### src/rtl/mem_wb_stage.sv
// Memory-access stage and MEM/WB pipeline register: lane steering, req/ack FSM, fault capture.
// Optional bus timeout is compiled in with `define MEM_TIMEOUT_EN.
module mem_wb_stage #(
   parameter int TIMEOUT_CYCLES = 16
) (
   input  logic        clk,
   input  logic        rst,
   input  logic        in_valid,
   input  logic [63:0] ALUresult,
   input  logic [63:0] WriteData,
   input  logic [4:0]  Rd,
   input  logic        WB,
   input  logic [4:0]  M,
   input  logic        dmem_ack,
   input  logic [63:0] dmem_rdata,
   output logic        stall,
   output logic        dmem_req,
   output logic        dmem_we,
   output logic [63:0] dmem_addr,
   output logic [7:0]  dmem_be,
   output logic [63:0] dmem_wdata,
   output logic [63:0] wb_data_out,
   output logic [4:0]  Rd_out,
   output logic        WB_out,
   output logic [1:0]  fault_out,
   output logic        fsm_state
);

   // Handshake: dmem_req stays high until the cycle dmem_ack is seen; ack without req is ignored.
   typedef enum logic {IDLE, BUSY} state_t;

   localparam logic [1:0] FAULT_NONE    = 2'b00;
   localparam logic [1:0] FAULT_ALIGN   = 2'b01;
   localparam logic [1:0] FAULT_TIMEOUT = 2'b10;

   state_t      state;
   state_t      state_next;

   logic [1:0]  size;
   logic [2:0]  off;
   logic [5:0]  shift_amt;
   logic        mem_op;
   logic        is_store;
   logic [2:0]  align_mask;
   logic [7:0]  lane_mask;
   logic        misaligned;
   logic        access;
   logic        timeout_hit;
   logic        ack_seen;
   logic [63:0] rdata_shifted;
   logic [63:0] load_val;
   logic [7:0]  be_raw;
   logic [63:0] wdata_raw;

   assign size      = M[3:2];
   assign off       = ALUresult[2:0];
   assign shift_amt = {off, 3'b000};
   assign mem_op    = in_valid & (M[0] | M[1]);
   assign is_store  = M[1];

   always_comb begin
      align_mask = 3'b000;
      lane_mask  = 8'h01;
      case (size)
         2'b00: begin align_mask = 3'b000; lane_mask = 8'h01; end
         2'b01: begin align_mask = 3'b001; lane_mask = 8'h03; end
         2'b10: begin align_mask = 3'b011; lane_mask = 8'h0F; end
         default: begin align_mask = 3'b111; lane_mask = 8'hFF; end
      endcase
   end

   assign misaligned = mem_op & ((off & align_mask) != 3'b000);
   assign access     = mem_op & ~misaligned;

   assign be_raw        = lane_mask << off;
   assign wdata_raw     = WriteData << shift_amt;
   assign rdata_shifted = dmem_rdata >> shift_amt;

   always_comb begin
      load_val = 64'd0;
      case (size)
         2'b00:   load_val = {56'd0, rdata_shifted[7:0]};
         2'b01:   load_val = {48'd0, rdata_shifted[15:0]};
         2'b10:   load_val = {32'd0, rdata_shifted[31:0]};
         default: load_val = rdata_shifted;
      endcase
   end

`ifdef MEM_TIMEOUT_EN
   localparam int CNT_W = (TIMEOUT_CYCLES > 2) ? $clog2(TIMEOUT_CYCLES) : 1;
   logic [CNT_W-1:0] timeout_cnt;

   // The counter holds the number of ack-less BUSY cycles already completed.
   assign timeout_hit = (state == BUSY) && (timeout_cnt == CNT_W'(TIMEOUT_CYCLES - 1));

   always_ff @(posedge clk or negedge rst) begin
      if (!rst) begin
         timeout_cnt <= '0;
      end else if ((state == BUSY) && !ack_seen && !timeout_hit) begin
         timeout_cnt <= timeout_cnt + 1'b1;
      end else begin
         timeout_cnt <= '0;
      end
   end
`else
   logic unused_timeout_cfg;
   assign unused_timeout_cfg = (TIMEOUT_CYCLES != 0);
   assign timeout_hit        = 1'b0;
`endif

   // Gating with rst drops the request the moment reset asserts, even mid-access.
   assign dmem_req   = rst & access & ~timeout_hit;
   assign ack_seen   = dmem_req & dmem_ack;
   assign stall      = dmem_req & ~dmem_ack;
   assign dmem_we    = dmem_req & is_store;
   assign dmem_addr  = dmem_req ? {ALUresult[63:3], 3'b000} : 64'd0;
   assign dmem_be    = dmem_req ? be_raw : 8'h00;
   assign dmem_wdata = (dmem_req & is_store) ? wdata_raw : 64'd0;
   assign fsm_state  = (state == BUSY);

   always_ff @(posedge clk or negedge rst) begin
      if (!rst) begin
         state <= IDLE;
      end else begin
         state <= state_next;
      end
   end

   always_comb begin
      state_next = state;
      case (state)
         IDLE: begin
            if (stall) state_next = BUSY;
         end
         BUSY: begin
            if (!stall) state_next = IDLE;
         end
         default: state_next = IDLE;
      endcase
   end

   always_ff @(posedge clk or negedge rst) begin
      if (!rst) begin
         wb_data_out <= 64'd0;
         Rd_out      <= 5'd0;
         WB_out      <= 1'b0;
         fault_out   <= FAULT_NONE;
      end else if (!stall) begin
         wb_data_out <= M[4] ? load_val : ALUresult;
         Rd_out      <= Rd;
         if (!in_valid) begin
            WB_out    <= 1'b0;
            fault_out <= FAULT_NONE;
         end else if (misaligned) begin
            WB_out    <= 1'b0;
            fault_out <= FAULT_ALIGN;
         end else if (timeout_hit) begin
            WB_out    <= 1'b0;
            fault_out <= FAULT_TIMEOUT;
         end else begin
            WB_out    <= WB;
            fault_out <= FAULT_NONE;
         end
      end
   end

endmodule

### config.mk
export PLATFORM = ihp-sg13g2
export DESIGN_NAME = mem_wb_stage
export DESIGN_NICKNAME = d
export VERILOG_FILES = /design/src/rtl/mem_wb_stage.sv
export SDC_FILE = /design/constraint.sdc
export NUM_CORES = 1
export LEC_CHECK = 0
export BUFFER_PORTS_ARGS = -buffer_cell sg13g2_buf_2
export CAP_MARGIN = 25
export CORE_MARGIN = 24
export CORE_UTILIZATION = 40
export DETAILED_ROUTE_END_ITERATION = 10
export HOLD_SLACK_MARGIN = 0.12
export PLACE_DENSITY = 0.77
export SYNTH_ARGS = -nofsm -noshare
export SYNTH_HDL_FRONTEND = slang
export SYNTH_SLANG_ARGS = --single-unit
### constraint.sdc
create_clock -name clk -period 1.35 [get_ports clk]
set_input_delay 0.27 -clock clk [delete_from_list [all_inputs] [get_ports clk]]
set_output_delay 0.27 -clock clk [all_outputs]
set_load 0.05 [all_outputs]
* After elaboration in Yosys (flattened, before gate mapping)
Index checks and enable logic that the tools add are counted.
Cells by class: add/subtract/negate cells 0, multipliers 0, divide/modulo/power cells 0, $lt $le $gt $ge 0, eq/ne operators 2, shifts and indexed selects 3, mux-type cells 12, bitwise operators 10, reductions and logical operators 2
Operators by type and width (number):
- two-way mux 64 bit | 3
- one-hot mux 64 bit (3 select lines) | 1
- << shifter 64 x 6 -> 64 bit | 1
- >> shifter 64 x 6 -> 64 bit | 1
- one-hot mux 8 bit (3 select lines) | 1
- one-hot mux 3 bit (3 select lines) | 1
- two-way mux 8 bit | 1
- << shifter 8 x 3 -> 8 bit | 1
- AND 1 bit | 6
- two-way mux 1 bit | 5
- AND 3 bit | 1
- nonzero test 3 bit | 1
- equality test 2 x 1 -> 1 bit, second input constant | 1
- equality test 2 bit, second input constant | 1
- logical NOT 2 bit | 1
- inverter 1 bit | 2
- bitwise OR 1 bit | 1
Word-level totals: register bits after elaboration 73, latch bits 0, bits in writable memories 0, memory bits (read-only) 0, input bits 207, output and inout port bits 212, word-level logic and storage cells 34, memories 0

* Longest topological paths before layout
Gate-level depths: netlist of the first run.
depth after elaboration 10, mapped depth 11, gate-level depth less buffers 6

* Least setup slack after synthesis of the first run
Ideal clock, no wire load.
kind input -> output, from input ALUresult[0], to output dmem_be[1], data arrival time 1.441 ns, data required time 1.080 ns, slack -0.361 ns, stages 7, buffers on the path 5, cells stage by stage buf_2 -> buf_4 -> buf_4 -> buf_4 -> buf_2 -> xnor2_1 -> nor3_1
Between the ends: longest elaborated chain between the ends 7, elaborated cells between the ends (all ways) 8, those cells by class shift: 1; mux: 1; bitwise: 5; reduce/logical: 1
Ends and longest elaborated chain:
- from (decl) | line 9 | input logic [63:0] ALUresult,
- AND 3 bit | line 72 | assign misaligned = mem_op & ((off & align_mask) != 3'b000);
- nonzero test 3 bit | line 72
- AND 1 bit | line 72
- inverter 1 bit | line 73 | assign access = mem_op & ~misaligned;
- AND 1 bit | line 73
- AND 1 bit | line 112 | assign dmem_req = rst & access & ~timeout_hit;
- two-way mux 8 bit * | line 117 | assign dmem_be = dmem_req ? be_raw : 8'h00;
- to (decl) | line 20 | output logic [7:0] dmem_be,
Mark *: on every way between the ends. The rest lies on a longest branch, timed or not.

* Worst setup path after layout of the first run
from input M[3], to output dmem_wdata[12]
Between the ends: longest elaborated chain between the ends 10, elaborated cells between the ends (all ways) 12, those cells by class eq/ne: 2; mux: 2; bitwise: 6; reduce/logical: 2
Ends and longest elaborated chain:
- from (decl) | line 13 | input logic [4:0] M,
- equality test 2 bit, or another cell as far along | line 64 | case (size)
- one-hot mux 3 bit (3 select lines) * | line 64
- AND 3 bit * | line 72
- nonzero test 3 bit * | line 72
- AND 1 bit * | line 72
- inverter 1 bit * | line 73
- AND 1 bit * | line 73
- AND 1 bit * | line 112
- AND 1 bit * | line 118 | assign dmem_wdata = (dmem_req & is_store) ? wdata_raw : 64'd0;
- two-way mux 64 bit * | line 118
- to (decl) | line 21 | output logic [63:0] dmem_wdata,
Marks and branches as above.

==> results of run 1 <==
## layout by cell type (no fill, tap or decap), drive strengths merged, types with 2 or more instances in the layout
cell type	instances
nor2	64
dlygate4sd3	2
and2	95
and3	2
nor3	9
inv	37
xnor2	2
dfrbpq	72
mux4	26
a21o	11
or2	11
buf	741
mux2	112
a221oi	11
nor2b	44
tielo	4
nand2	76
nand3	12
a21oi	62
o21ai	53
nand2b	10
a22oi	104
## sequential cells by signal, indices dropped and copies added, names as in the netlist
signal / cells
WB_out: 1
wb_data_out: 64
fsm_state: 1
Rd_out: 5
fault_out: 1
## synth_stat cells, drive strengths merged
master and n:
a221oi 11, nor2 64, nor2b 44, nand3 12, or2 11, buf 96
mux4 26, o21ai 53, nand3b 1, and2 95, nand2b 10, xnor2 2
nand2 76, a21oi 62, inv 29, a21o 11, xor2 1, and3 2
nand4 1, dfrbpq 72, mux2 112, a22oi 104, tielo 1, nor3 9
## cells by family (layout without fill, tap and decap cells)
family,Yosys count,in the layout,share of synthesized area
other cells,1,4,0.0005582
compound gates,241,241,0.1900
xor+xnor,3,3,0.003349
mux,138,138,0.2325
simple gates,325,325,0.2104
flops,72,72,0.2713
buf+inv,125,780,0.09182
## layer usage
layer / track usage / wire length, um / up-vias
Metal5: 0 / 73 / -
Metal4: 0.01822 / 6940 / 14
Metal3: 0.2123 / 25180 / 849
Metal2: 0.3804 / 30520 / 4957
Metal1: - / - / 4612
## power by group through the flow
stage               clock network (mW)  logic [mW]  registers, mW
CTS                               2.58        2.42           3.13
floorplan                            0        1.06           3.43
detailed placement                   0        2.23           3.15
global route                      2.67        2.70           3.14
global placement                     0        2.19           3.14
finish                            2.56        2.58           3.13
## area by class of cell
class	instances	share of cell area
Timing Repair Buffer	726	0.4330
Multi-Input combinational cell	707	0.3727
Sequential cell	72	0.1511
Clock buffer	17	0.03211
Inverter	29	0.007930
Clock inverter	8	0.001866
Tie cell	4	0.001244
## worst max path at each step
stage | start | to | slack [ps]
after floorplan | M[2] | dmem_wdata[56] | -90
after global placement | M[2] | dmem_wdata[12] | -300
after detailed placement | M[2] | dmem_addr[57] | -380
after CTS | M[2] | dmem_wdata[12] | -270
after global routing | M[3] | dmem_wdata[62] | -400
final | M[3] | dmem_wdata[12] | -330
## timing repair
item | in CTS | in global routing
hold endpoints to repair | 0 | 2
setup buffers | 13 | 6
setup endpoints to repair | 136 | 136
pin swaps | 12 | 16
resized for setup | 339 | 57
hold buffers | 0 | 2
## worst register-to-register path: stages, from the launching register on
cell	delay [ps]
dfrbpq_1	180
mux2_1	130
a21o_1	110
## stage by stage
step	cell area, sq um	cells
detailed placement	19250	1524
finish	23340	1563
CTS	22740	1559
global route	23340	1563
floorplan	13880	908
global placement	19240	1523
==> out/results.ini, run 1 <==
[outcome]
status=finished with violations
violations=max-fanout violations, negative setup slack

[grt]
grt.overflow.total=0
grt_pass1_wl_um=83650
grt_usage=0.1477
grt_pass1_vias=9810
grt_max_degree=17
antenna_found_initial=0

[worst_setup_path]
crit_chain=buf_16, or2_1, a22oi_1, buf_2, nand3_1, buf_4, nand2b_2, buf_8, nor2b_2, buf_8
crit_fanout=4
crit_top_cell=buf_8
worst-setup-path-type=input pin to primary output
path_depth=10
cp_slowest_cell=a22oi_1
reg2regPathDepth=2
end_kind=primary output
slowest_delay_ps=160
crit_arrival_ps=1410
crit_family=buffers and inverters
r2r-start=wb_data_out[8]
path_buf_inv=5
timing.rr.end=wb_data_out[8]
r2r_slack_ps=820
start_kind=input pin
crit_required_ps=1080

[layout]
nFillCells=1285
syn_to_final_growth_pct=79.45
multi_input_area_sq_um=8698
drive_above_1_share=0.4613
post-route-util=0.7298
seq_area_sq_um=3527
antenna_cells=0
nNetsFinal=1764

[sta]
clock_skew_ps=0
fin_crit_ps=1676
finalMaxSlewViolations=0
whs_ps=173.1
fin_crit_sh=1.242
finalSetupViolCount=135
layout_setup_ws_ps=-326.3
hold_violations=0
drv_fanout=1
slew-limit-headroom=0.9005
tns_ps=-33590
tightest_slew_ps=249.5
fmax_mhz=596.6
rsz0062_at_grt=true

[synthesis]
seq_area_frac_synth=0.2713
synth_top_area_frac=0.2713
synth_seq_cells=72
synth_cell_types=31
synth_top_area_cell=dfrbpq_1
syn_area_sq_um=13010
yosysWarnings=1
synth.area.top_cells=dfrbpq_1, mux2_1, a22oi_1, mux4_1, and2_1
avgSynthCellArea_sq_um=14.37
syn_inst=905

[power_and_ir_drop]
pwr-share-seq=0.378
pwr-share-comb=0.312
ir_drop_v=0.01227
swShare=0.2697
switching_power_mw=2.232
power_mw=8.275
p_int_mw=6.042
power_density_nw_per_um2=354.6
p_leak_nw=861.5
p_clk_frac=0.309

[clock_network]
clock_sinks=72
cts_made_buffers=17
htree_levels=4
cts_max_path_buffers=2
cts_tree=built
clock-root-buffer=buf_8
clock_latency_ps=300
clkTransAtPathRegs_ps=30

[die]
die_width_um=228.3
dieArea_sq_um=52130
die_h_um=228.3
tap_cells=0
start_util=0.4067
num_io_pins=419
coreArea_sq_um=31980
rows=47

[place]
io_buffers=414
globalplace.congestion=0.6536
preCtsSetupSlack_ps=-385.0
hpwl_um=46340

[hold_path]
hp-class=input pin to register
min_to=Rd_out[4]
hold_path_startpoint=Rd[4]
worstHoldPathCells=2

[routing]
wl_per_cell_um=40.12
drt_iter0_drc=1043
post_drt_via_cell_ratio=6.674
vias=10430
first_pass_iters=5
drc=0
final_antenna_net_count=0
wl_um=62710

[run]
maxCapViolCount=0

Note: power is estimated with default switching activity, not from simulation.
==> run 2: changes to the inputs <==
Settings changed: ABC_CLOCK_PERIOD_IN_PS set to 1350, CELL_PAD_IN_SITES_DETAIL_PLACEMENT set to 1, CELL_PAD_IN_SITES_GLOBAL_PLACEMENT set to 2, CORE_UTILIZATION 40 to 25, PLACE_DENSITY 0.77 to 0.83.
==> run 2 against run 1 <==
Effect of this change: the flow still finishes with violations (max-fanout violations, negative setup slack); sequential power about the same; wire length up 4.0%; non-clock buffer count down 1; clock power about the same; largest power group unchanged.
==> out/results.ini, run 2 (synthesis gave the netlist of run 1 again) <==
[outcome]
status=finished with violations
violations=max-fanout violations, negative setup slack

[grt]
grt_max_degree=17  ; unchanged
grt.overflow.total=0  ; unchanged
grt_pass1_wl_um=88990  ; +6.4%
grt_usage=0.1071  ; -0.04052
antenna_found_initial=0  ; unchanged
grt_pass1_vias=10090  ; +2.8%

[sta]
drv_fanout=1  ; unchanged
finalMaxSlewViolations=0  ; unchanged
tightest_slew_ps=278.5  ; +29.01 ps
fin_crit_ps=1597  ; -79.23 ps
slew-limit-headroom=0.8889  ; -0.01157
fin_crit_sh=1.183  ; -0.05869
rsz0062_at_grt=true
hold_violations=0  ; unchanged
layout_setup_ws_ps=-247.1  ; +79.23 ps
clock_skew_ps=0  ; unchanged
finalSetupViolCount=131  ; -3.0%
fmax_mhz=626.1  ; +5.0%

[clock_network]
cts_max_path_buffers=2  ; unchanged
cts_made_buffers=17  ; unchanged
htree_levels=4  ; unchanged
clock_latency_ps=300  ; about the same
clkTransAtPathRegs_ps=30  ; about the same
clock-root-buffer=buf_8
cts_tree=built
cts_hold_buf=0  ; unchanged
clock_sinks=72  ; unchanged

[power_and_ir_drop]
power_density_nw_per_um2=352.7  ; -0.51%
ir_drop_v=0.01766  ; +44%
p_leak_nw=1834  ; +110%

[place]
hpwl_um=53400  ; +15%
io_buffers=414  ; unchanged
post_dp_cell_area_sq_um=19520  ; +1.4%
globalplace.congestion=0.6256  ; -4.3%

[die]
dieArea_sq_um=76220  ; +46%
die_width_um=276.1  ; +21%
die_h_um=276.1  ; +21%
rows=59  ; +26%
start_util=0.2558  ; -0.1509
coreArea_sq_um=50850  ; +59%
tap_cells=0  ; unchanged
num_io_pins=419  ; unchanged

[layout]
layout_common_cells=buf_2, buf_8, buf_1
finalInstanceArea_sq_um=23650  ; +1.3%
nNetsFinal=1763  ; -0.057%
mostFrequentLayoutCell=buf_2
top_register=wb_data_out
syn_to_final_growth_pct=81.82
drive_above_1_share=0.4661  ; +0.004777
nFillCells=3505  ; +170%
antenna_cells=0  ; unchanged
seq_area_sq_um=3527  ; unchanged
multi_input_area_sq_um=8711  ; +0.15%
largestRegisters=wb_data_out (64), Rd_out (5)
post-route-util=0.4650  ; -0.2648
largest_register_ffs=64  ; unchanged

[worst_setup_path]
r2r-start=wb_data_out[14]
worst-setup-path-type=input pin to primary output
slowest_delay_ps=140  ; -20 ps
crit_family=buffers and inverters
path_buf_inv=5  ; unchanged
crit_start=M[3]
crit_chain=buf_2, or2_1, a22oi_1, buf_2, nand3_1, buf_4, nand2b_2, buf_8, nor2b_2, buf_8
crit_arrival_ps=1330  ; -80 ps
crit_fanout=4  ; unchanged
cp_slowest_cell=nand2b_2
crit_required_ps=1080  ; about the same
start_kind=input pin
end_kind=primary output

[routing]
post_drt_via_cell_ratio=6.149  ; -7.9%
wl_um=65210  ; +4.0%
vias=9605  ; -7.9%
wl_per_cell_um=41.75  ; +4.1%
first_pass_iters=5  ; unchanged
final_antenna_net_count=0  ; unchanged
drc=0  ; unchanged
drt_iter0_drc=706  ; -32%

[run]
maxCapViolCount=0  ; unchanged

[hold_path]
hold_path_startpoint=Rd[2]
hp-class=input pin to register

run 2: changes by cell type in the layout (fill, tap and decap cells not counted), sizes merged:
cell         change
buf              +1
dlygate4sd3      -2
run 2: worst paths after layout:
path,endpoint,slack (ps),cells after the start
min in group asynchronous,Rd_out[1],310,2
worst max register to register,wb_data_out[14],810,2
worst min register to register,wb_data_out[62],280,2
worst max-delay path,dmem_wdata[11],-250,10
worst min-delay path,Rd_out[2],170,2
max in group asynchronous,wb_data_out[23],220,5
run 2: per-layer routing:
layer | routed length, um | track usage | vias to the layer above
Metal1 | - | - | 4615
Metal2 | 35360 | 0.2731 | 4683
Metal3 | 27300 | 0.1624 | 304
Metal4 | 2508 | 0.004994 | 3
Metal5 | 43 | 0 | -
run 2: final cells by class:
class | count | share of cell area
clock buffers | 17 | 0.03169
clock inverters | 8 | 0.001841
inverters | 29 | 0.009131
multi-input cells | 707 | 0.3684
flip-flops and latches | 72 | 0.1492
tie cells | 4 | 0.001228
repair buffers | 725 | 0.4386
run 2: per-stage QoR:
stage | TNS, ps | power [mW] | worst slack [ps] | std cells | hold slack (ps)
detailed placement | -53030 | 5.497 | -482.9 | 1511 | 279.5
global route | -31150 | 8.633 | -299.1 | 1562 | 129.9
finish | -23580 | 8.341 | -247.1 | 1562 | 167.5
global placement | -33850 | 5.452 | -211.5 | 1509 | 272.1
CTS | -18630 | 8.277 | -212.3 | 1552 | 134.7
floorplan | -6418 | 4.495 | -90.92 | 908 | 367.0
run 2: power breakdown:
part	internal (mW)	switching, mW
registers	3.07	0.0608
logic	1.22	1.41
clock network	1.79	0.786
total	6.09	2.25
run 2: worst reg2reg max path, stage delays in order (launching register included):
cell,delay [ps]
dfrbpq_1,190
mux2_1,140
a21o_1,110
run 2: what timing repair did:
action,in CTS,in global routing
pin swaps,16,14
setup buffers,16,19
resized for setup,343,50
gates cloned,0,0
setup endpoints to repair,168,177
==> run 3: changes to the inputs <==
Settings changed: MAX_ROUTING_LAYER set to Metal4.
==> run 3 against run 2 <==
Effect of this change: largest cell class unchanged; non-clock buffer count down 1; the flow still finishes with violations (max-fanout violations, negative setup slack); critical path depth stayed put; final area hardly changed; register-to-register slack is essentially flat; maximum frequency up 0.28%.
==> out/results.ini, run 3 (synthesis gave the netlist of run 1 again) <==
[outcome]
status=finished with violations
violations=max-fanout violations, negative setup slack

[layout]
nNetsFinal=1762  ; -0.057%
largest_register_ffs=64  ; unchanged
syn_to_final_growth_pct=81.85  ; about the same
antenna_cells=0  ; unchanged
mostFrequentLayoutCell=buf_2
top_register=wb_data_out
largestRegisters=wb_data_out (64), Rd_out (5)
finalInstanceArea_sq_um=23650  ; about the same
drive_above_1_share=0.4670  ; +0.0009392
layout_common_cells=buf_2, buf_8, buf_1
post-route-util=0.4651  ; about the same

[grt]
grt_usage=0.1482  ; +0.04102
grt_pass1_wl_um=89390  ; +0.44%
grt_pass1_vias=10120  ; +0.31%
antenna_found_initial=0  ; unchanged
grt_max_degree=17  ; unchanged
grt.overflow.total=0  ; unchanged

[worst_setup_path]
crit_fanout=4  ; unchanged
start_kind=input pin
crit_family=buffers and inverters
crit_arrival_ps=1320  ; about the same
cp_slowest_cell=nand2b_2
crit_chain=buf_2, or2_1, a22oi_1, buf_2, nand3_1, buf_4, nand2b_2, buf_8, nor2b_2, buf_8
end_kind=primary output
worst-setup-path-type=input pin to primary output
slowest_delay_ps=140  ; about the same
crit_required_ps=1080  ; about the same
path_buf_inv=5  ; unchanged

[clock_network]
clock-root-buffer=buf_8
cts_max_path_buffers=2  ; unchanged
clock_latency_ps=300  ; about the same
cts_made_buffers=17  ; unchanged
clock_sinks=72  ; unchanged
htree_levels=4  ; unchanged
cts_hold_buf=0  ; unchanged
clkTransAtPathRegs_ps=30  ; about the same
cts_tree=built

[routing]
wl_um=65340  ; +0.19%
vias=9658  ; +0.55%
drc=0  ; unchanged
drt_iter0_drc=692  ; -2.0%
post_drt_via_cell_ratio=6.187  ; +0.62%
final_antenna_net_count=0  ; unchanged
wl_per_cell_um=41.86  ; +0.26%
first_pass_iters=5  ; unchanged

[sta]
whs_ps=165.0  ; -2.481 ps
slew-limit-headroom=0.8893  ; about the same
drv_fanout=1  ; unchanged
clock_skew_ps=0  ; unchanged
hold_violations=0  ; unchanged
rsz0062_at_grt=true
finalSetupViolCount=132  ; +0.76%
fin_crit_sh=1.180  ; -0.003352
fmax_mhz=627.9  ; +0.28%
fin_crit_ps=1593  ; -4.525 ps
finalMaxSlewViolations=0  ; unchanged
layout_setup_ws_ps=-242.5  ; +4.525 ps
tightest_slew_ps=277.5  ; -1.009 ps

[die]
tap_cells=0  ; unchanged
dieArea_sq_um=76220  ; unchanged
die_h_um=276.1  ; unchanged
coreArea_sq_um=50850  ; unchanged
die_width_um=276.1  ; unchanged
rows=59  ; unchanged
num_io_pins=419  ; unchanged
start_util=0.2558  ; unchanged

[run]
maxCapViolCount=0  ; unchanged

[place]
preCtsSetupSlack_ps=-482.9  ; unchanged
post_dp_cell_area_sq_um=19520  ; unchanged
hpwl_um=53400  ; unchanged
io_buffers=414  ; unchanged
globalplace.congestion=0.7879  ; +26%

[power_and_ir_drop]
swShare=0.2703  ; about the same
p_leak_nw=1835  ; about the same
ir_drop_v=0.01773  ; +0.35%
power_mw=8.343  ; about the same
pwr-share-seq=0.375  ; about the same
p_clk_frac=0.309  ; about the same
power_density_nw_per_um2=352.8  ; about the same
switching_power_mw=2.255  ; +0.11%
p_int_mw=6.086  ; about the same
pwr-share-comb=0.315  ; about the same

[hold_path]
hp-class=input pin to register

run 3: per-stage QoR:
stage / instances / TNS, ps
floorplan: 908 / -6418
global placement: 1509 / -33850
detailed placement: 1511 / -53030
CTS: 1552 / -18630
global route: 1561 / -31480
finish: 1561 / -23780
run 3: cell type report:
cell class	count	area, sq um
fillers	3504	27200
repair buffers	724	10370
clock buffers	17	749.3
clock inverters	8	43.55
flip-flops and latches	72	3527
inverters	29	215.9
tie cells	4	29.03
multi-input cells	707	8711
run 3: power by group through the flow:
stage	Combinational, mW	Sequential (mW)	Clock [mW]
floorplan	1.06	3.43	0
global placement	2.31	3.14	0
detailed placement	2.35	3.15	0
CTS	2.54	3.13	2.60
global route	2.77	3.14	2.74
finish	2.63	3.13	2.58
run 3: worst register-to-register path, stage delays in order (launching register included):
cell and delay, ps:
dfrbpq_1 190, mux2_1 140, a21o_1 110
run 3: per-layer routing:
layer	vias to the layer above	global-route usage	routed length (um)
Metal1	4617	-	-
Metal4	0	0.005106	2604
Metal3	315	0.1627	27420
Metal5	-	-	0
Metal2	4726	0.2728	35320
run 3: final timing paths:
kind	cells past startpoint	from	slack, ps	endpoint
min	2	Rd[2]	170	Rd_out[2]
max	10	M[3]	-240	dmem_wdata[15]
min reg2reg	2	wb_data_out[62]	280	wb_data_out[62]
min in group asynchronous	2	rst	300	Rd_out[1]
max reg2reg	2	wb_data_out[14]	800	wb_data_out[14]
max in group asynchronous	5	rst	220	wb_data_out[23]
run 3: what timing repair did:
action / 4_1_cts / 5_1_grt
setup endpoints to repair: 168 / 182
pin swaps: 16 / 15
resized for setup: 343 / 54
cloned: 0 / 0
setup buffers: 16 / 18
